**config.mk**
```make
export PLATFORM = ihp-sg13g2
export DESIGN_NAME = hazard_scoreboard
export DESIGN_NICKNAME = d
export VERILOG_FILES = /design/src/rtl/cpu_core_pkg.sv /design/src/rtl/hs_match_prio.sv /design/src/rtl/hazard_scoreboard.sv
export SDC_FILE = /design/constraint.sdc
export NUM_CORES = 1
export LEC_CHECK = 0
export ABC_AREA = 1
export BUFFER_PORTS_ARGS = -buffer_cell sg13g2_buf_4
export CAP_MARGIN = 5
export CORE_MARGIN = 22
export CORE_UTILIZATION = 63
export CTS_BUF_LIST = sg13g2_buf_8
export DETAILED_ROUTE_END_ITERATION = 16
export GPL_ROUTABILITY_DRIVEN = 0
export GPL_TIMING_DRIVEN = 0
export PLACE_DENSITY = 0.88
export SYNTH_ARGS = -nofsm -noshare
export SYNTH_HDL_FRONTEND = slang
export SYNTH_SLANG_ARGS = --single-unit
export TNS_END_PERCENT = 20
```
**constraint.sdc**
```tcl
create_clock -name clock_i -period 8 [get_ports clock_i]
set_clock_uncertainty 0.1 [all_clocks]
set_input_delay 2 -clock clock_i [delete_from_list [all_inputs] [get_ports clock_i]]
set_output_delay 2 -clock clock_i [all_outputs]
set_load 0.05 [all_outputs]
```
**src/rtl/cpu_core_pkg.sv**
```systemverilog
// Shared types for the in-order hazard scoreboard: entry layout and
// helpers that derive tag and occupancy widths from the buffer depth.
package cpu_core_pkg;
  localparam int CORE_XLEN   = 32;
  localparam int CORE_NREGS  = 32;
  localparam int CORE_RIDX_W = $clog2(CORE_NREGS);

  typedef struct packed {
    logic                   valid;
    logic                   ready;
    logic                   wen;
    logic [CORE_RIDX_W-1:0] rd;
    logic [CORE_XLEN-1:0]   data;
  } sb_entry_t;

  function automatic int tag_w(input int depth);
    return $clog2(depth);
  endfunction

  function automatic int cnt_w(input int depth);
    return $clog2(depth) + 1;
  endfunction
endpackage

```
**src/rtl/hs_match_prio.sv**
```systemverilog
// Youngest-first search for an in-flight writer of one source register.
// Scans oldest to youngest relative to the tail so the youngest hit wins.
module hs_match_prio #(
  parameter int DEPTH  = 4,
  parameter int TAG_W  = 2,
  parameter int RIDX_W = 5
) (
  input  logic [DEPTH-1:0]             valid_i,
  input  logic [DEPTH-1:0]             wen_i,
  input  logic [DEPTH-1:0][RIDX_W-1:0] rd_i,
  input  logic [TAG_W-1:0]             tail_i,
  input  logic [RIDX_W-1:0]            rs_i,
  input  logic                         used_i,
  output logic                         hit_o,
  output logic [TAG_W-1:0]             tag_o
);
  logic [TAG_W-1:0] idx;

  always_comb begin
    hit_o = 1'b0;
    tag_o = '0;
    idx   = '0;
    // k = DEPTH wraps to the tail slot itself, which is the oldest when full
    for (int k = DEPTH; k >= 1; k--) begin
      idx = tail_i - TAG_W'(k);
      if (used_i && rs_i != '0 && valid_i[idx] && wen_i[idx] && rd_i[idx] == rs_i) begin
        hit_o = 1'b1;
        tag_o = idx;
      end
    end
  end
endmodule

```
**src/rtl/hazard_scoreboard.sv**
```systemverilog
// In-order scoreboard / forwarding buffer between decode and execute.
// Entries are allocated at issue, filled by tagged results, retired from the head.
module hazard_scoreboard
  import cpu_core_pkg::*;
#(
  parameter int XLEN  = CORE_XLEN,
  parameter int NREGS = CORE_NREGS,
  parameter int DEPTH = 4,
  parameter int TAG_W = tag_w(DEPTH),
  parameter int CNT_W = cnt_w(DEPTH)
) (
  input  logic                     clock_i,
  input  logic                     reset_i,
  input  logic                     issue_valid_i,
  output logic                     issue_ready_o,
  input  logic                     issue_wen_i,
  input  logic [$clog2(NREGS)-1:0] issue_rd_i,
  input  logic [$clog2(NREGS)-1:0] issue_rs0_i,
  input  logic [$clog2(NREGS)-1:0] issue_rs1_i,
  input  logic                     issue_rs0_used_i,
  input  logic                     issue_rs1_used_i,
  output logic [TAG_W-1:0]         issue_tag_o,
  output logic                     hazard_o,
  output logic                     rs0_fwd_o,
  output logic                     rs1_fwd_o,
  output logic [XLEN-1:0]          rs0_fwd_data_o,
  output logic [XLEN-1:0]          rs1_fwd_data_o,
  input  logic                     result_valid_i,
  input  logic [TAG_W-1:0]         result_tag_i,
  input  logic [XLEN-1:0]          result_data_i,
  input  logic                     retire_valid_i,
  output logic                     head_valid_o,
  output logic                     retire_wen_o,
  output logic [$clog2(NREGS)-1:0] retire_rd_o,
  output logic [XLEN-1:0]          retire_data_o,
  input  logic                     flush_i,
  input  logic [CNT_W-1:0]         flush_keep_i,
  output logic [CNT_W-1:0]         count_o,
  output logic                     err_o
);
  localparam int RIDX_W = $clog2(NREGS);

  sb_entry_t        entries_q [DEPTH];
  sb_entry_t        entries_d [DEPTH];
  logic [TAG_W-1:0] head_q, head_d, tail_q, tail_d;
  logic [CNT_W-1:0] count_q, count_d;
  logic             err_q, err_d;

  logic [DEPTH-1:0]             valid_vec, wen_vec;
  logic [DEPTH-1:0][RIDX_W-1:0] rd_vec;
  logic [1:0][RIDX_W-1:0]       rs;
  logic [1:0]                   rs_used, hit, fwd, haz;
  logic [1:0][TAG_W-1:0]        hit_tag;
  logic [1:0][XLEN-1:0]         fwd_data;

  always_comb begin
    for (int i = 0; i < DEPTH; i++) begin
      valid_vec[i] = entries_q[i].valid;
      wen_vec[i]   = entries_q[i].wen;
      rd_vec[i]    = entries_q[i].rd;
    end
  end

  assign rs      = {issue_rs1_i, issue_rs0_i};
  assign rs_used = {issue_rs1_used_i, issue_rs0_used_i};

  for (genvar g = 0; g < 2; g++) begin : g_src
    hs_match_prio #(.DEPTH(DEPTH), .TAG_W(TAG_W), .RIDX_W(RIDX_W)) u_match (
      .valid_i (valid_vec),
      .wen_i   (wen_vec),
      .rd_i    (rd_vec),
      .tail_i  (tail_q),
      .rs_i    (rs[g]),
      .used_i  (rs_used[g]),
      .hit_o   (hit[g]),
      .tag_o   (hit_tag[g])
    );
  end

  always_comb begin
    fwd      = '0;
    haz      = '0;
    fwd_data = '0;
    for (int s = 0; s < 2; s++) begin
      if (hit[s]) begin
        if (entries_q[hit_tag[s]].ready) begin
          fwd[s]      = 1'b1;
          fwd_data[s] = entries_q[hit_tag[s]].data;
        end else if (result_valid_i && result_tag_i == hit_tag[s]) begin
          fwd[s]      = 1'b1;
          fwd_data[s] = result_data_i;
        end else begin
          haz[s] = 1'b1;
        end
      end
    end
  end

  assign hazard_o       = |haz;
  assign rs0_fwd_o      = fwd[0];
  assign rs1_fwd_o      = fwd[1];
  assign rs0_fwd_data_o = fwd_data[0];
  assign rs1_fwd_data_o = fwd_data[1];
  assign issue_ready_o  = (count_q < CNT_W'(DEPTH)) & ~hazard_o & ~flush_i;
  assign issue_tag_o    = tail_q;
  assign count_o        = count_q;
  assign err_o          = err_q;

  // Registered ready only: a result landing this cycle retires next cycle
  assign head_valid_o  = (count_q != '0) & entries_q[head_q].ready;
  assign retire_wen_o  = head_valid_o & entries_q[head_q].wen;
  assign retire_rd_o   = head_valid_o ? entries_q[head_q].rd   : '0;
  assign retire_data_o = head_valid_o ? entries_q[head_q].data : '0;

  logic             accept, pop, wen_eff;
  logic [CNT_W-1:0] keep;
  logic [TAG_W-1:0] age;

  always_comb begin
    entries_d = entries_q;
    head_d    = head_q;
    tail_d    = tail_q;
    count_d   = count_q;
    err_d     = err_q;
    keep      = '0;
    age       = '0;
    accept    = issue_valid_i & issue_ready_o;
    pop       = retire_valid_i & head_valid_o;
    wen_eff   = issue_wen_i & (issue_rd_i != '0);

    if (result_valid_i) begin
      if (entries_q[result_tag_i].valid && !entries_q[result_tag_i].ready) begin
        entries_d[result_tag_i].ready = 1'b1;
        entries_d[result_tag_i].data  = result_data_i;
      end else begin
        err_d = 1'b1;
      end
    end
    if (retire_valid_i && !head_valid_o) err_d = 1'b1;

    if (flush_i) begin
      keep = (flush_keep_i > count_q) ? count_q : flush_keep_i;
      // A head retiring in the flush cycle is committed, so it always survives
      if (pop && keep == '0) keep = CNT_W'(1);
      for (int i = 0; i < DEPTH; i++) begin
        age = TAG_W'(i) - head_q;
        if (CNT_W'(age) >= keep) begin
          entries_d[i].valid = 1'b0;
          entries_d[i].ready = 1'b0;
        end
      end
      tail_d  = head_q + keep[TAG_W-1:0];
      count_d = keep - CNT_W'(pop);
    end else begin
      count_d = count_q + CNT_W'(accept) - CNT_W'(pop);
    end

    if (pop) begin
      entries_d[head_q].valid = 1'b0;
      entries_d[head_q].ready = 1'b0;
      head_d = head_q + 1'b1;
    end

    if (accept) begin
      entries_d[tail_q].valid = 1'b1;
      entries_d[tail_q].ready = ~wen_eff;
      entries_d[tail_q].wen   = wen_eff;
      entries_d[tail_q].rd    = issue_rd_i;
      entries_d[tail_q].data  = '0;
      tail_d = tail_q + 1'b1;
    end
  end

  always_ff @(posedge clock_i) begin
    if (reset_i) begin
      for (int i = 0; i < DEPTH; i++) entries_q[i] <= '0;
      head_q  <= '0;
      tail_q  <= '0;
      count_q <= '0;
      err_q   <= 1'b0;
    end else begin
      entries_q <= entries_d;
      head_q    <= head_d;
      tail_q    <= tail_d;
      count_q   <= count_d;
      err_q     <= err_d;
    end
  end
endmodule

```
**ihp-sg13g2_excerpts/config.mk**
```make
# From ihp-sg13g2/config.mk (excerpt)
# A value set with ?= is a default, which the design's own settings replace.
export DONT_USE_CELLS += \
sg13g2_lgcp_1 \
sg13g2_sighold \
sg13g2_slgcp_1 \
sg13g2_dfrbp_2
export CORE_MARGIN ?= 17.5
export PLACE_DENSITY ?= 0.65
export MIN_ROUTING_LAYER    ?= Metal2
export MAX_ROUTING_LAYER    ?= Metal5
```
**ihp-sg13g2_excerpts/tech.lef**
```lef
# From ihp-sg13g2/lef/sg13g2_tech.lef (excerpt)
LAYER Metal2
  TYPE ROUTING ;
  DIRECTION VERTICAL ;
  PITCH 0.48 ;
  WIDTH 0.20 ;
END Metal2
LAYER Metal3
  TYPE ROUTING ;
  DIRECTION HORIZONTAL ;
  PITCH 0.42 ;
  WIDTH 0.20 ;
END Metal3
LAYER Metal4
  TYPE ROUTING ;
  DIRECTION VERTICAL ;
  PITCH 0.48 ;
  WIDTH 0.20 ;
END Metal4
LAYER Metal5
  TYPE ROUTING ;
  DIRECTION HORIZONTAL ;
  PITCH 0.42 ;
  WIDTH 0.20 ;
END Metal5
# From ihp-sg13g2/lef/sg13g2_stdcell.lef (excerpt)
SITE CoreSite
  CLASS CORE ;
  SIZE 0.48 BY 3.78 ;
END CoreSite
```
**ihp-sg13g2_excerpts/setRC.tcl**
```tcl
# From ihp-sg13g2/setRC.tcl (excerpt)
# Resistance in kohm and capacitance in pF, per um of wire. Final timing uses extracted values instead.
set_layer_rc -layer Metal2 -resistance 2.53519E-03 -capacitance 1.69121E-04
set_layer_rc -layer Metal3 -resistance 1.54329E-03 -capacitance 1.82832E-04
set_layer_rc -layer Metal4 -resistance 6.31424E-04 -capacitance 1.66454E-04
set_layer_rc -layer Metal5 -resistance 6.84051E-04 -capacitance 8.57431E-05
set_wire_rc -signal -resistance 2.07259E-03 -capacitance 1.73072E-04
set_wire_rc -clock -resistance 2.48603E-03 -capacitance 1.44812E-04
```
**ihp-sg13g2_excerpts/cells.lib**
```liberty
/* Parts of the Liberty data used for synthesis and timing (excerpt, values as in the source).
   Cells: for some kinds of gate, the type with the most total area after synthesis (run 1). It also
   covers part of the worst setup path after layout (run 1). Some of that path's arcs have their
   delay table, with only the index points near the path's slews and loads. Where several tables fit
   an arc's edges, the slowest sets its delay; tables that set no delay on this path are left out.
   Other cells, attributes and tables are omitted. */
/* ihp-sg13g2/lib/sg13g2_stdcell_typ_1p20V_25C.lib */
library (sg13g2_stdcell_typ_1p20V_25C) {
  delay_model : table_lookup;
  capacitive_load_unit (1,pf);
  leakage_power_unit : "1pW";
  time_unit : "1ns";
  voltage_unit : "1V";
  nom_temperature : 25;
  nom_voltage : 1.2;
  operating_conditions (sg13g2_stdcell_typ_1p20V_25C) {
    process : 1;
    temperature : 25;
    voltage : 1.2;
  }
  lu_table_template (TIMING_DELAY_7x7ds1) {
    variable_1 : input_net_transition;
    variable_2 : total_output_net_capacitance;
  }
  cell (sg13g2_a21oi_1) {
    area : 9.072;
    cell_leakage_power : 114.477;
    pin (Y) {
      direction : "output";
      function : "!((A1*A2)+B1)";
      timing () {
        related_pin : "B1";
        timing_sense : negative_unate;
        timing_type : combinational;
        when : "(A1 * !A2)";
        cell_rise (TIMING_DELAY_7x7ds1) {
          index_1 ("0.0186, 0.0966");
          index_2 ("0.001, 0.0234");
          values ( \
            "0.0442518, 0.177882", \
            "0.0714742, 0.213119" \
          );
        }
      }
    }
    pin (A1) {
      direction : "input";
      capacitance : 0.00301392;
    }
    pin (A2) {
      direction : "input";
      capacitance : 0.00304949;
    }
    pin (B1) {
      direction : "input";
      capacitance : 0.00287829;
    }
  }
  cell (sg13g2_buf_4) {
    area : 14.5152;
    pin (X) {
      direction : "output";
      function : "A";
      timing () {
        related_pin : "A";
        timing_sense : positive_unate;
        timing_type : combinational;
        cell_rise (TIMING_DELAY_7x7ds1) {
          index_1 ("0.0186, 0.0966, 0.174, 0.3294");
          index_2 ("0.001, 0.0936");
          values ( \
            "0.0708627, 0.146472", \
            "0.112562, 0.189354", \
            "0.142069, 0.221334", \
            "0.186016, 0.270647" \
          );
        }
      }
    }
    pin (A) {
      direction : "input";
      capacitance : 0.00370215;
    }
  }
  cell (sg13g2_dfrbpq_1) {
    area : 48.9888;
    cell_leakage_power : 510.516;
    pin (Q) {
      direction : "output";
      function : "IQ";
    }
    pin (CLK) {
      direction : "input";
      capacitance : 0.00276968;
    }
    pin (D) {
      direction : "input";
      capacitance : 0.00141962;
    }
    pin (RESET_B) {
      direction : "input";
      capacitance : 0.00508666;
    }
    ff (IQ,IQN) {
      clear : "RESET_B'";
      clocked_on : "CLK";
      next_state : "D";
    }
  }
  cell (sg13g2_nand2_1) {
    area : 7.2576;
    cell_leakage_power : 81.2456;
    pin (Y) {
      direction : "output";
      function : "!(A*B)";
      timing () {
        related_pin : "A";
        timing_sense : negative_unate;
        timing_type : combinational;
        cell_fall (TIMING_DELAY_7x7ds1) {
          index_1 ("0.0966, 0.174, 0.3294, 0.6408");
          index_2 ("0.001, 0.0234, 0.039");
          values ( \
            "0.0529312, 0.165599, 0.230177", \
            "0.0657727, 0.201198, 0.27019", \
            "0.083334, 0.257155, 0.338092", \
            "0.108238, 0.339725, 0.442995" \
          );
        }
      }
    }
    pin (A) {
      direction : "input";
      capacitance : 0.00288593;
    }
    pin (B) {
      direction : "input";
      capacitance : 0.00297812;
    }
  }
  cell (sg13g2_nor2_1) {
    area : 7.2576;
    pin (Y) {
      direction : "output";
      function : "!(A+B)";
      timing () {
        related_pin : "A";
        timing_sense : negative_unate;
        timing_type : combinational;
        cell_fall (TIMING_DELAY_7x7ds1) {
          index_1 ("0.0186, 0.0966, 0.174");
          index_2 ("0.001, 0.0234");
          values ( \
            "0.025147, 0.0766595", \
            "0.0514367, 0.123247", \
            "0.0665129, 0.158645" \
          );
        }
      }
    }
    pin (A) {
      direction : "input";
      capacitance : 0.00304068;
    }
    pin (B) {
      direction : "input";
      capacitance : 0.00291906;
    }
  }
  cell (sg13g2_nor2_2) {
    area : 10.8864;
    pin (Y) {
      direction : "output";
      function : "!(A+B)";
      timing () {
        related_pin : "A";
        timing_sense : negative_unate;
        timing_type : combinational;
        cell_rise (TIMING_DELAY_7x7ds1) {
          index_1 ("0.0186, 0.0966");
          index_2 ("0.001, 0.0234");
          values ( \
            "0.0393946, 0.106203", \
            "0.0627281, 0.136898" \
          );
        }
      }
    }
    pin (A) {
      direction : "input";
      capacitance : 0.00580332;
    }
    pin (B) {
      direction : "input";
      capacitance : 0.00560432;
    }
  }
}
```
* Yosys cells after proc, flatten, opt, wreduce, memory -nomap -nowiden
Index checks and enable logic that the tools add are counted.
** Operators by class
- Add/sub/neg operators :: 13
- Order comparisons :: 18
- Equal/unequal tests :: 11
- Multiplexer cells :: 120
- Bitwise logic cells :: 15
- Reductions and logical operators :: 45
** Operator list (count)
- $bwmux W160 :: 9
- $demux W40 S2 :: 9
- $mux W160 :: 4
- $mux W39 :: 9
- $bmux W40 S2 :: 4
- $mux W32 :: 9
- $mux W40 :: 4
- $bmux W5 S2 :: 4
- $eq A5 B5 Y1 :: 8
- $mux W38 :: 1
- $mux W37 :: 1
- $mux W2 :: 18
- $logic_and A1 B1 Y1 :: 34
- $mux W1 :: 31
- $mux W5 :: 5
- $bmux W1 S2 :: 8
- $ge A3 B3 Y1 const B :: 5
- $not A2 Y3 :: 5
- $reduce_bool A5 Y1 :: 3
- $ge A2 B3 Y1 :: 4
- $lt A2 B3 Y1 const B :: 4
- $mux W3 :: 4
- $lt A3 B1 Y1 const B :: 3
- $and A1 B1 Y1 :: 7
- 19 further kinds :: 29
** Storage, ports and cells
- Flip-flop bits (word level) :: 168
- Input bits :: 61
- Output and inout bits :: 113
- Word-level logic and storage cells :: 246

* Depth between registers and ports, before layout
Gate-level depths: netlist (run 1).
- Depth after elaboration :: 23
- Gate-level depth with buffers :: 32
- Gate-level depth less buffers :: 27

* By module
From an unflattened synthesis (run 1), not the netlist that was laid out.
** Unflattened totals
- Cells, all modules :: 2104
- Area total of the unflattened synthesis :: 24995.7 um^2
** By module, submodules not included
- hazard_scoreboard :: instances 1, cells an instance 1624, area each 20902.4 um^2, sequential area each 8230.1 um^2
- hs_match_prio :: instances 2, cells an instance 240, area each 2046.6 um^2, sequential area each 0.0 um^2

* Worst setup path before layout (run 1)
No wires, ideal clock.
- Path type :: input port to output port
- Start point :: input issue_rs1_i[0]
- End point :: output rs1_fwd_data_o[0]
- Arrival :: 3796 ps
- Data required time :: 5900 ps
- Path slack :: 2104 ps
- Stages :: 21
- Buffers on the path :: 5
- Cell sequence :: buf_1 nor3_1 a21oi_1 nand3_1 nor2_2 nand2_2 nor2b_2 buf_8 nor2_1 nand2_2 nand3_1 nand2_2 buf_8 nand2_2 nand2_1 nand2_2 a21oi_1 buf_1 buf_1 nand2_1 a21oi_1
** On the way
- Word-level cells in the longest chain between the ends :: 15
- Elaborated cells on any way between the ends :: 35
- Those cells by class :: eq/ne (5); mux (14); bitwise (1); reduce/logical (15)
** RTL lines
- from (decl) :: RTL line hazard_scoreboard.sv:19 : input logic [$clog2(NREGS)-1:0] issue_rs1_i,
- $reduce_bool A5 Y1 :: RTL line hs_match_prio.sv:26 : if (used_i && rs_i != '0 && valid_i[idx] && wen_i[idx] && rd_i[idx] == rs_i) begin
- $logic_and A1 B1 Y1 (4 in series) :: RTL line hs_match_prio.sv:26
- $mux W2 (4 in series) :: RTL line hs_match_prio.sv:26
- $not A2 Y3 (implied by the code) :: RTL line hazard_scoreboard.sv:86, hazard_scoreboard.sv:88
- $bmux W40 S2 :: RTL line hazard_scoreboard.sv:86, hazard_scoreboard.sv:88
- $mux W39 (implied by the code) (2 in series) :: RTL line hazard_scoreboard.sv:88 : fwd_data[s] = entries_q[hit_tag[s]].data;
- $mux W32 :: RTL line hazard_scoreboard.sv:86 : if (entries_q[hit_tag[s]].ready) begin
- $mux W32 * :: RTL line hazard_scoreboard.sv:85 : if (hit[s]) begin
- to (decl) :: RTL line hazard_scoreboard.sv:27 : output logic [XLEN-1:0] rs1_fwd_data_o,
Every way passes the cells marked *; elsewhere a longest branch is shown, timed or not. The select of a mux whose other input is x is not followed.

* Worst setup path after layout (run 1)
- Start point :: input issue_rs0_i[0]
- End point :: output rs0_fwd_data_o[30]
** On the way
- Word-level cells in the longest chain between the ends :: 15
- Elaborated cells on any way between the ends :: 35
- Those cells by class :: eq/ne (5); mux (14); bitwise (1); reduce/logical (15)
** RTL lines
- from (decl) :: RTL line hazard_scoreboard.sv:18 : input logic [$clog2(NREGS)-1:0] issue_rs0_i,
- $reduce_bool A5 Y1 :: RTL line hs_match_prio.sv:26
- $logic_and A1 B1 Y1 (4 in series) :: RTL line hs_match_prio.sv:26
- $mux W2 (4 in series) :: RTL line hs_match_prio.sv:26
- $not A2 Y3 (implied by the code) :: RTL line hazard_scoreboard.sv:86, hazard_scoreboard.sv:88
- $bmux W40 S2 :: RTL line hazard_scoreboard.sv:86, hazard_scoreboard.sv:88
- $mux W39 (implied by the code) (2 in series) :: RTL line hazard_scoreboard.sv:88
- $mux W32 :: RTL line hazard_scoreboard.sv:86
- $mux W32 * :: RTL line hazard_scoreboard.sv:85
- to (decl) :: RTL line hazard_scoreboard.sv:26 : output logic [XLEN-1:0] rs0_fwd_data_o,
Marked as above.

* Cells and area after synthesis (run 1), for the excerpt's cell types
** Cells by type
- dfrbpq_1 :: count 168, area of all instances 8230.1 um^2
- a21oi_1 :: count 348, area of all instances 3157.1 um^2
- nand2_1 :: count 313, area of all instances 2271.6 um^2
- nor2_1 :: count 153, area of all instances 1110.4 um^2
- buf_4 :: count 20, area of all instances 290.3 um^2
- nor2_2 :: count 19, area of all instances 206.8 um^2
- types not in the excerpt (25) :: count 1110, area of all instances 10863.2 um^2
- total :: count 2131, area of all instances 26129.6 um^2

* Worst setup path after layout (run 1), arc by arc
Extracted parasitics: loads include the wires, and delays are computed at the effective capacitance, not at the whole load.
** Launch
- Path type :: input port to output port
- Arrival at the input port :: 2.0000 ns
** Arc by arc
- buf_2 :: timing arc A -> X, edge in and out rise -> rise, wire delay to the input 0.0000 ns, input slew 0.0001 ns, output load 0.0451 pF, cell delay 0.1136 ns
- nor2_1 :: timing arc A -> Y, edge in and out rise -> fall, wire delay to the input 0.0004 ns, input slew 0.1001 ns, output load 0.0037 pF, cell delay 0.0608 ns
- a21oi_1 :: timing arc A2 -> Y, edge in and out fall -> rise, wire delay to the input 0.0000 ns, input slew 0.0375 ns, output load 0.0052 pF, cell delay 0.0866 ns
- buf_4 :: timing arc A -> X, edge in and out rise -> rise, wire delay to the input 0.0000 ns, input slew 0.0690 ns, output load 0.0416 pF, cell delay 0.1310 ns
- nand2_1 :: timing arc B -> Y, edge in and out rise -> fall, wire delay to the input 0.0002 ns, input slew 0.0574 ns, output load 0.0064 pF, cell delay 0.0714 ns
- nor2_2 :: timing arc A -> Y, edge in and out fall -> rise, wire delay to the input 0.0000 ns, input slew 0.0516 ns, output load 0.0085 pF, cell delay 0.0726 ns
- nand3_1 :: timing arc C -> Y, edge in and out rise -> fall, wire delay to the input 0.0001 ns, input slew 0.0557 ns, output load 0.0102 pF, cell delay 0.1257 ns
- buf_4 :: timing arc A -> X, edge in and out fall -> fall, wire delay to the input 0.0002 ns, input slew 0.1061 ns, output load 0.0205 pF, cell delay 0.1166 ns
- nand2_2 :: timing arc A -> Y, edge in and out fall -> rise, wire delay to the input 0.0001 ns, input slew 0.0324 ns, output load 0.0152 pF, cell delay 0.0454 ns
- nand3_1 :: timing arc B -> Y, edge in and out rise -> fall, wire delay to the input 0.0002 ns, input slew 0.0452 ns, output load 0.0061 pF, cell delay 0.0939 ns
- nand2_2 :: timing arc B -> Y, edge in and out fall -> rise, wire delay to the input 0.0000 ns, input slew 0.0853 ns, output load 0.0100 pF, cell delay 0.0613 ns
- buf_8 :: timing arc A -> X, edge in and out rise -> rise, wire delay to the input 0.0001 ns, input slew 0.0446 ns, output load 0.0142 pF, cell delay 0.0736 ns
- buf_1 :: timing arc A -> X, edge in and out rise -> rise, wire delay to the input 0.0002 ns, input slew 0.0217 ns, output load 0.0668 pF, cell delay 0.2371 ns
- nor2_1 :: timing arc B -> Y, edge in and out rise -> fall, wire delay to the input 0.0002 ns, input slew 0.2756 ns, output load 0.0039 pF, cell delay 0.0799 ns
- nor2_1 :: timing arc A -> Y, edge in and out fall -> rise, wire delay to the input 0.0000 ns, input slew 0.0600 ns, output load 0.0078 pF, cell delay 0.0956 ns
- nand2_2 :: timing arc A -> Y, edge in and out rise -> fall, wire delay to the input 0.0001 ns, input slew 0.0834 ns, output load 0.0220 pF, cell delay 0.0987 ns
- a21oi_1 :: timing arc B1 -> Y, edge in and out fall -> rise, wire delay to the input 0.0004 ns, input slew 0.0840 ns, output load 0.0041 pF, cell delay 0.0866 ns
- buf_1 :: timing arc A -> X, edge in and out rise -> rise, wire delay to the input 0.0000 ns, input slew 0.0700 ns, output load 0.0331 pF, cell delay 0.1642 ns
- buf_1 :: timing arc A -> X, edge in and out rise -> rise, wire delay to the input 0.0011 ns, input slew 0.1407 ns, output load 0.0288 pF, cell delay 0.1761 ns
- buf_1 :: timing arc A -> X, edge in and out rise -> rise, wire delay to the input 0.0005 ns, input slew 0.1238 ns, output load 0.0538 pF, cell delay 0.2409 ns
- nand2_1 :: timing arc A -> Y, edge in and out rise -> fall, wire delay to the input 0.0002 ns, input slew 0.2238 ns, output load 0.0071 pF, cell delay 0.1114 ns
- a21oi_1 :: timing arc A2 -> Y, edge in and out fall -> rise, wire delay to the input 0.0001 ns, input slew 0.0830 ns, output load 0.0181 pF, cell delay 0.1816 ns
- buf_4 :: timing arc A -> X, edge in and out rise -> rise, wire delay to the input 0.0005 ns, input slew 0.1826 ns, output load 0.0532 pF, cell delay 0.1888 ns
** At the end point
- Arrival :: 4.7192 ns
- Data required time :: 5.9000 ns
- Path slack :: 1.1808 ns

==> results of run 1 <==
## cells in the final DEF, fill, tap and decap left out, types with 86 or more instances in the layout
master    count
nor3_1      137
buf_4       146
nand3_1     108
o21ai_1     168
a22oi_1      86
dfrbpq_1    168
buf_1       306
inv_1       157
nor2_1      153
nand2_1     313
a21oi_1     348
tiehi       168
## area by class of cell
type	instances	area share [%]
sequential	168	26.1
clock buffer	49	3.67
multi-input combinational	1564	44.9
inverter	160	2.91
tie	168	3.87
timing repair buffer	278	9.32
clock inverter	8	0.138
buffer	238	9.08
## worst max path at each step
stage                         startpoint            endpoint  slack [ps]  depth (start not counted)
after floorplan           issue_rs1_i[0]   rs1_fwd_data_o[0]        2100                         21
after global placement    issue_rs0_i[0]   rs0_fwd_data_o[2]        1630                         21
after detailed placement  issue_rs0_i[0]  rs0_fwd_data_o[30]        1210                         23
after CTS                 issue_rs0_i[0]  rs0_fwd_data_o[30]        1220                         23
after global routing      issue_rs0_i[0]  rs0_fwd_data_o[30]        1000                         23
final                     issue_rs0_i[0]  rs0_fwd_data_o[30]        1180                         23
## metal layers
layer	vias up	wire (um)	GRT usage (%)
Metal5	-	2150	0.508
Metal4	238	16800	5.72
Metal3	2060	35800	27.6
Metal2	8053	35200	44.7
Metal1	8086	-	-
## cells by family (layout without fill, tap and decap cells)
family,after synthesis,after routing,synth area share (%)
AND/OR/NAND/NOR,862,862,27.4
AO/OA/AOI/OAI,672,672,24.9
buffers and inverters,398,733,14.5
flip-flops,168,168,31.5
XOR/XNOR,30,30,1.67
other,1,168,0.0278
## Yosys cell counts
master	n	area [sq um]
a21o_1	65	826
a21oi_1	348	3160
a21oi_2	5	72.6
a22oi_1	86	933
and2_1	1	9.07
and3_1	1	12.7
buf_1	154	1120
buf_16	10	454
buf_2	19	172
buf_4	20	290
buf_8	35	826
dfrbpq_1	168	8230
inv_1	149	811
inv_2	6	43.5
inv_4	4	43.5
inv_8	1	18.1
nand2_1	313	2270
nand2_2	77	838
nand2b_1	37	336
nand3_1	108	980
nand4_1	2	21.8
nor2_1	153	1110
nor2_2	19	207
nor2b_1	10	90.7
nor2b_2	3	38.1
nor3_1	137	1240
nor4_1	1	10.9
o21ai_1	168	1520
tiehi	1	7.26
xnor2_1	29	421
xor2_1	1	14.5
## per-stage QoR
step | instances | hold slack (ps) | area [sq um] | setup slack, ps
2_1_floorplan | 2298 | 197 | 27300 | 2100
3_3_place_gp | 2424 | 210 | 29200 | 1630
3_5_place_dp | 2575 | 238 | 30300 | 1210
4_1_cts | 2632 | 246 | 31500 | 1220
5_1_grt | 2633 | 262 | 31500 | 995
6_report | 2633 | 248 | 31500 | 1180
## report_power, final
part / switching [W] / total, W / internal [W]
clock: 0.000284 / 0.000736 / 0.000452
sequential: 0.00000867 / 0.00116 / 0.00115
combinational: 0.000194 / 0.000302 / 0.000107
## state kept, by name, indices dropped and copies added (netlist names)
signal and count:
issue_tag_o 2, head_q 2, entries_q 160, err_o 1
count_o 3
## worst register-to-register path, delay by kind of cell, from the launching register on
| family | cells | stage delay, ps |
|---|---|---|
| AO/OA/AOI/OAI | 2 | 200 |
| XOR/XNOR | 2 | 250 |
| buffers and inverters | 14 | 1850 |
| flip-flops | 1 | 270 |
| AND/OR/NAND/NOR | 14 | 1250 |
==> impl_metrics.prom, run 1 <==
# TYPE chip_impl_metric gauge
chip_impl_info{name="timing.setup.critical_path_class",value="in -> out"} 1
chip_impl_metric{name="grt_antenna_before_repair",unit=""} 0
chip_impl_metric{name="path_clk_slew",unit="ps"} 20
chip_impl_metric{name="grt_overflow",unit=""} 0
chip_impl_metric{name="drt-wirelength-per-cell",unit="um"} 34.1
chip_impl_metric{name="drt_iter0_markers",unit=""} 2339
chip_impl_metric{name="timing.reg2reg.worst_path_depth",unit=""} 32
chip_impl_metric{name="ff_latch_area",unit="sq um"} 8230
chip_impl_metric{name="timing_hold_violations_final",unit=""} 0
chip_impl_metric{name="placeableCoreArea",unit="sq um"} 40800
chip_impl_metric{name="synth_warnings",unit=""} 1
chip_impl_metric{name="synth_cell_type_count",unit=""} 31
chip_impl_metric{name="floorplan.initialDensity",unit="%"} 64.1
chip_impl_info{name="status",value="finished, violations left"} 1
chip_impl_info{name="regToRegStartpoint",value="issue_tag_o[1]"} 1
chip_impl_info{name="crit-reg2reg-capture",value="entries_q[75]"} 1
chip_impl_metric{name="fin_nets",unit=""} 2688
chip_impl_info{name="critPathSlowestCell",value="buf_1"} 1
chip_impl_metric{name="well_tap_count",unit=""} 0
chip_impl_metric{name="hold_buffers",unit=""} 0
chip_impl_metric{name="timing.final.crit_period",unit="ps"} 6820
chip_impl_metric{name="power_density",unit="nW/um^2"} 69.9
chip_impl_metric{name="antenna_violating_nets_post_route",unit=""} 0
chip_impl_metric{name="post-layout-total-power",unit="W"} 0.00220
chip_impl_metric{name="netlist_area_before_placement",unit="sq um"} 26100
chip_impl_info{name="cts_tree",value="done"} 1
chip_impl_metric{name="rows",unit=""} 53
chip_impl_metric{name="place_hpwl",unit="um"} 71600
chip_impl_metric{name="vias",unit=""} 18400
chip_impl_metric{name="num_io_pins",unit=""} 174
chip_impl_metric{name="numCtsBuffers",unit=""} 49
chip_impl_metric{name="route.final.wire_length",unit="um"} 89900
chip_impl_info{name="violated_checks",value="max-fanout violations"} 1
chip_impl_info{name="critical_path.top_delay_family",value="buffers and inverters"} 1
chip_impl_metric{name="worst-endpoint-arrival",unit="ps"} 4720
chip_impl_metric{name="postCtsSetupRepairBufs",unit=""} 0
chip_impl_metric{name="port_buffers",unit=""} 126
chip_impl_info{name="unrepaired_setup_endpoints_after_global_routing",value="no"} 1
chip_impl_metric{name="dr_pass1_iterations",unit=""} 5
chip_impl_metric{name="totalNegativeSetupSlack",unit="ps"} 0
chip_impl_metric{name="final_worst_path_period_share",unit="%"} 85.2
chip_impl_metric{name="die-height",unit="um"} 248
chip_impl_metric{name="viasPerCell",unit=""} 7.00
chip_impl_metric{name="cts.path.max_buffers",unit=""} 3
chip_impl_info{name="min_from",value="err_o"} 1
chip_impl_metric{name="fraction_of_layout_cells_with_a_size_suffix_above_1",unit="%"} 14.2
chip_impl_metric{name="die-width",unit="um"} 248
chip_impl_metric{name="leakage",unit="nW"} 773
chip_impl_info{name="crit_chain",value="buf_2 -> nor2_1 -> a21oi_1 -> buf_4 -> nand2_1 -> nor2_2 -> nand3_1 -> buf_4 -> nand2_2 -> nand3_1 -> nand2_2 -> buf_8 -> buf_1 -> nor2_1 -> nor2_1 -> nand2_2 -> a21oi_1 -> buf_1 -> buf_1 -> buf_1 -> nand2_1 -> a21oi_1 -> buf_4"} 1
chip_impl_metric{name="detail_route.drc_violations",unit=""} 0
chip_impl_metric{name="multiInputGateArea",unit="sq um"} 14100
chip_impl_metric{name="cts.repair.resized",unit=""} 0
chip_impl_metric{name="drv_slew",unit=""} 0
chip_impl_metric{name="antenna-diode-count",unit=""} 0
chip_impl_metric{name="fill_cell_total_of_the_finished_layout",unit=""} 1920
chip_impl_metric{name="maxSlewHeadroom",unit="%"} 85.0
chip_impl_metric{name="flops_latches_synth",unit=""} 168
chip_impl_info{name="hold_path_class",value="reg -> reg"} 1
chip_impl_metric{name="htreeDepth",unit=""} 5
chip_impl_metric{name="setup_viol",unit=""} 0
chip_impl_info{name="worst_hold_path.endpoint",value="err_o"} 1
chip_impl_metric{name="number_of_maximum_capacitance_constraint_violations",unit=""} 0
chip_impl_info{name="timing.critical_path.from_type",value="input port"} 1
chip_impl_metric{name="area_growth_syn_to_layout",unit="%"} 20.4
chip_impl_info{name="clock_tree.root_cell",value="buf_8"} 1
chip_impl_metric{name="vdd.ir_drop.worst",unit="mV"} 2.97
chip_impl_metric{name="timing.critical_path.buf_inv",unit=""} 9
chip_impl_metric{name="clkSinkCount",unit=""} 168
chip_impl_info{name="end_kind",value="output port"} 1
chip_impl_metric{name="min_path_cells",unit=""} 2
chip_impl_metric{name="syn-instance-count",unit=""} 2131
chip_impl_metric{name="grt_usage",unit="%"} 19.0
chip_impl_metric{name="critical-path-max-stage-delay",unit="ps"} 240
chip_impl_metric{name="grt_pass1_wl",unit="um"} 131000
chip_impl_metric{name="maximum_number_of_pins_on_one_net_before_global_route_repair",unit=""} 17
chip_impl_metric{name="drv_fanout",unit=""} 1
chip_impl_metric{name="ff2ff_setup_slack",unit="ps"} 3970
chip_impl_metric{name="layout.core_utilization",unit="%"} 77.2
chip_impl_metric{name="average_cell_area_after_synthesis",unit="sq um"} 12.3
chip_impl_metric{name="max_slew.worst_pin.slew",unit="ps"} 376
chip_impl_metric{name="die_area",unit="sq um"} 61300
chip_impl_metric{name="cp_max_fo",unit=""} 8
chip_impl_metric{name="vias_in_the_first_global_route",unit=""} 17000
chip_impl_metric{name="synth-seq-area-share",unit="%"} 31.5
chip_impl_metric{name="clock.fmax",unit="GHz"} 0.147
chip_impl_metric{name="cp_data_required_time",unit="ps"} 5900
chip_impl_info{name="critPathMostFrequentCell",value="buf_1"} 1
chip_impl_metric{name="worst_skew_pair.late_latency",unit="ps"} 320
Power figures use the tool's default switching activity.
==> inputs of run 2 (changes only) <==
--- a/config.mk
+++ b/config.mk
@@ -5,7 +5,6 @@
 export SDC_FILE = /design/constraint.sdc
 export NUM_CORES = 1
 export LEC_CHECK = 0
-export ABC_AREA = 1
 export BUFFER_PORTS_ARGS = -buffer_cell sg13g2_buf_4
 export CAP_MARGIN = 5
 export CORE_MARGIN = 22
@@ -14,7 +13,9 @@
 export DETAILED_ROUTE_END_ITERATION = 16
 export GPL_ROUTABILITY_DRIVEN = 0
 export GPL_TIMING_DRIVEN = 0
+export HOLD_SLACK_MARGIN = 0.15
 export PLACE_DENSITY = 0.88
+export REMOVE_ABC_BUFFERS = 1
 export SYNTH_ARGS = -nofsm -noshare
 export SYNTH_HDL_FRONTEND = slang
 export SYNTH_SLANG_ARGS = --single-unit
==> impl_metrics.prom, run 2 <==
# TYPE chip_impl_metric gauge
chip_impl_info{name="violated_checks",value="max-fanout violations"} 1
chip_impl_metric{name="place_hpwl",unit="um"} 55400
chip_impl_metric{name="drv_fanout",unit=""} 1
chip_impl_metric{name="die-height",unit="um"} 247
chip_impl_info{name="timing.critical_path.from_type",value="input port"} 1
chip_impl_metric{name="final_worst_path_period_share",unit="%"} 95.3
chip_impl_metric{name="post-layout-total-power",unit="W"} 0.00208
chip_impl_metric{name="floorplan.initialDensity",unit="%"} 63.9
chip_impl_metric{name="grt_overflow",unit=""} 0
chip_impl_info{name="post-synth-top-area-cell",value="dfrbpq_1"} 1
chip_impl_metric{name="max_slew.worst_pin.slew",unit="ps"} 492
chip_impl_info{name="synth_flop_cell",value="dfrbpq_1"} 1
chip_impl_metric{name="grt_pass1_wl",unit="um"} 110000
chip_impl_metric{name="netlist_area_before_placement",unit="sq um"} 25900
chip_impl_metric{name="leakage",unit="nW"} 879
chip_impl_metric{name="vias",unit=""} 14500
chip_impl_info{name="status",value="finished, violations left"} 1
chip_impl_metric{name="drt-wirelength-per-cell",unit="um"} 37.1
chip_impl_info{name="max_flop_register",value="entries_q"} 1
chip_impl_info{name="final_common_cell",value="nand2_1"} 1
chip_impl_metric{name="detailroute.wirelength.metal3",unit="um"} 30500
chip_impl_metric{name="cts.repair.resized",unit=""} 0
chip_impl_metric{name="area_growth_syn_to_layout",unit="%"} 14.7
chip_impl_metric{name="die-width",unit="um"} 247
chip_impl_metric{name="clock.fmax",unit="GHz"} 0.131
chip_impl_metric{name="dr_pass1_iterations",unit=""} 5
chip_impl_metric{name="antenna_violating_nets_post_route",unit=""} 0
chip_impl_metric{name="hold_buffers",unit=""} 0
chip_impl_metric{name="synth_warnings",unit=""} 1
chip_impl_metric{name="placeableCoreArea",unit="sq um"} 40500
chip_impl_metric{name="layout.core_utilization",unit="%"} 73.3
chip_impl_metric{name="cp_max_fo",unit=""} 8
chip_impl_metric{name="htreeDepth",unit=""} 5
chip_impl_info{name="most-common-layout-cells",value="359 x nand2_1, 191 x buf_1, 185 x a21oi_1"} 1
chip_impl_metric{name="rows",unit=""} 53
chip_impl_metric{name="synth-seq-area-share",unit="%"} 31.8
chip_impl_info{name="unrepaired_setup_endpoints_after_global_routing",value="no"} 1
chip_impl_metric{name="postCtsSetupRepairBufs",unit=""} 0
chip_impl_info{name="end_kind",value="output port"} 1
chip_impl_metric{name="maximum_number_of_pins_on_one_net_before_global_route_repair",unit=""} 17
chip_impl_metric{name="cts.path.max_buffers",unit=""} 3
chip_impl_info{name="critical_path.startpoint",value="issue_rs1_i[2]"} 1
chip_impl_metric{name="route.layer.metal2.wl",unit="um"} 32100
chip_impl_metric{name="metal4RoutedLength",unit="um"} 11300
chip_impl_metric{name="totalNegativeSetupSlack",unit="ps"} 0
chip_impl_metric{name="post-synth-top-area-fraction",unit="%"} 31.8
chip_impl_info{name="hold_path_class",value="reg -> reg"} 1
chip_impl_metric{name="num_io_pins",unit=""} 174
chip_impl_info{name="cts_tree",value="done"} 1
chip_impl_metric{name="timing.final.crit_period",unit="ps"} 7620
chip_impl_info{name="regToRegStartpoint",value="issue_tag_o[1]"} 1
chip_impl_metric{name="vdd.ir_drop.worst",unit="mV"} 2.08
chip_impl_metric{name="grt_antenna_before_repair",unit=""} 0
chip_impl_metric{name="worst_skew_pair.late_latency",unit="ps"} 310
chip_impl_info{name="synth_commonest_cells",value="359 x nand2_1, 185 x a21oi_1, 168 x buf_1, 168 x dfrbpq_1, 146 x mux2_1"} 1
chip_impl_metric{name="syn-instance-count",unit=""} 1656
chip_impl_metric{name="antenna-diode-count",unit=""} 0
chip_impl_info{name="clock_tree.root_cell",value="buf_8"} 1
chip_impl_metric{name="average_cell_area_after_synthesis",unit="sq um"} 15.6
chip_impl_metric{name="die_area",unit="sq um"} 60800
chip_impl_metric{name="well_tap_count",unit=""} 0
chip_impl_metric{name="fin_nets",unit=""} 2061
chip_impl_metric{name="power_density",unit="nW/um^2"} 70.2
chip_impl_info{name="setup.worst_path.end",value="rs1_fwd_data_o[3]"} 1
chip_impl_metric{name="path_clk_slew",unit="ps"} 30
chip_impl_metric{name="drv_slew",unit=""} 0
chip_impl_metric{name="numCtsBuffers",unit=""} 49
chip_impl_metric{name="worst-endpoint-arrival",unit="ps"} 5520
chip_impl_info{name="crit-reg2reg-capture",value="entries_q[1]"} 1
chip_impl_info{name="timing.setup.critical_path_class",value="in -> out"} 1
chip_impl_metric{name="timing_hold_violations_final",unit=""} 0
chip_impl_metric{name="number_of_maximum_capacitance_constraint_violations",unit=""} 0
chip_impl_metric{name="cp_data_required_time",unit="ps"} 5900
chip_impl_metric{name="clkSinkCount",unit=""} 168
chip_impl_metric{name="detail_route.drc_violations",unit=""} 0
chip_impl_metric{name="synth_cell_type_count",unit=""} 40
chip_impl_metric{name="timing.reg2reg.worst_path_depth",unit=""} 25
chip_impl_info{name="ys_top_cells_by_area",value="dfrbpq_1 32%, mux4_1 12%, mux2_1 10%, nand2_1 10%, a21oi_1 6.5%"} 1
chip_impl_metric{name="viasPerCell",unit=""} 7.24
chip_impl_metric{name="port_buffers",unit=""} 173
chip_impl_metric{name="fraction_of_layout_cells_with_a_size_suffix_above_1",unit="%"} 13.7
chip_impl_metric{name="drt_iter0_markers",unit=""} 1767
chip_impl_metric{name="ff2ff_setup_slack",unit="ps"} 2140
chip_impl_metric{name="vias_in_the_first_global_route",unit=""} 13700
chip_impl_metric{name="flops_latches_synth",unit=""} 168
chip_impl_metric{name="route.final.wire_length",unit="um"} 74400
chip_impl_metric{name="maxSlewHeadroom",unit="%"} 80.4
chip_impl_metric{name="grt_usage",unit="%"} 15.9
chip_impl_metric{name="setup_viol",unit=""} 0
chip_impl_info{name="synthMostInstantiatedCell",value="nand2_1"} 1
chip_impl_metric{name="largest_reg_flops",unit=""} 160
## run 2: changes by cell type after synthesis, moves of 81 or more
cell and delta:
a21oi_1 -163, inv_1 -131, mux2_1 +146, mux4_1 +81
nor2_1 -124, nor3_1 -128, o21ai_1 -129
## run 2: worst max-delay path, stage by stage
cell and delay, ps:
buf_4 90, or4_1 210, o21ai_1 260, nand3b_1 150
a221oi_1 60, buf_1 180, a21o_1 160, o21ai_1 100
nand4_1 430, buf_1 310, xnor2_1 140, nor4_1 180
buf_1 260, buf_1 260, buf_1 260, nand3_1 130
a21oi_1 160, buf_4 180
## run 2: worst min-delay path by stage
| stage | start | to | depth (start not counted) |
|---|---|---|---|
| 6_report | entries_q[127] | entries_q[127] | 2 |
| 5_1_grt | entries_q[148] | entries_q[148] | 2 |
| 4_1_cts | entries_q[106] | entries_q[106] | 2 |
| 3_5_place_dp | entries_q[134] | entries_q[134] | 2 |
| 3_3_place_gp | err_o | err_o | 2 |
| 2_1_floorplan | entries_q[159] | entries_q[159] | 2 |
## run 2: layout make-up
| class | count | area [sq um] |
|---|---|---|
| Sequential cell | 168 | 8230 |
| Clock buffer | 49 | 1160 |
| Inverter | 20 | 112 |
| Fill cell | 1722 | 10800 |
| Multi-Input combinational cell | 1229 | 15000 |
| Timing Repair Buffer | 364 | 3900 |
| Tie cell | 168 | 1220 |
| Clock inverter | 8 | 43.5 |
## run 2: metrics by stage
step,instances,setup slack [ps],instance area (sq um),hold slack (ps)
6_report,2006,378,29700,229
5_1_grt,2006,187,29700,242
4_1_cts,2006,425,29700,227
3_5_place_dp,1949,433,28500,218
3_3_place_gp,1758,-3790,27100,206
2_1_floorplan,1585,-726,24600,188
## run 2: power breakdown
group          switching [W]  internal, W
registers         0.00000599      0.00115
clock network       0.000274     0.000452
logic               0.000128    0.0000758
total               0.000407      0.00167
## run 2: cells by family (layout without fill, tap and decap cells)
logic type | Yosys count | count (layout) | share of synthesized area, %
simple gates | 653 | 653 | 20.9
compound gates | 287 | 287 | 11.2
buf+inv | 258 | 441 | 10.1
mux | 240 | 240 | 23.2
flops | 168 | 168 | 31.8
xor+xnor | 49 | 49 | 2.75
other cells | 1 | 168 | 0.0281
## run 2: per-layer routing
layer	up-vias	share of wire, %	global-route usage (%)
Metal1	6451	-	-
Metal2	6599	43	38.4
Metal3	1375	41	23.1
Metal4	95	15	4.12
Metal5	-	0.74	0
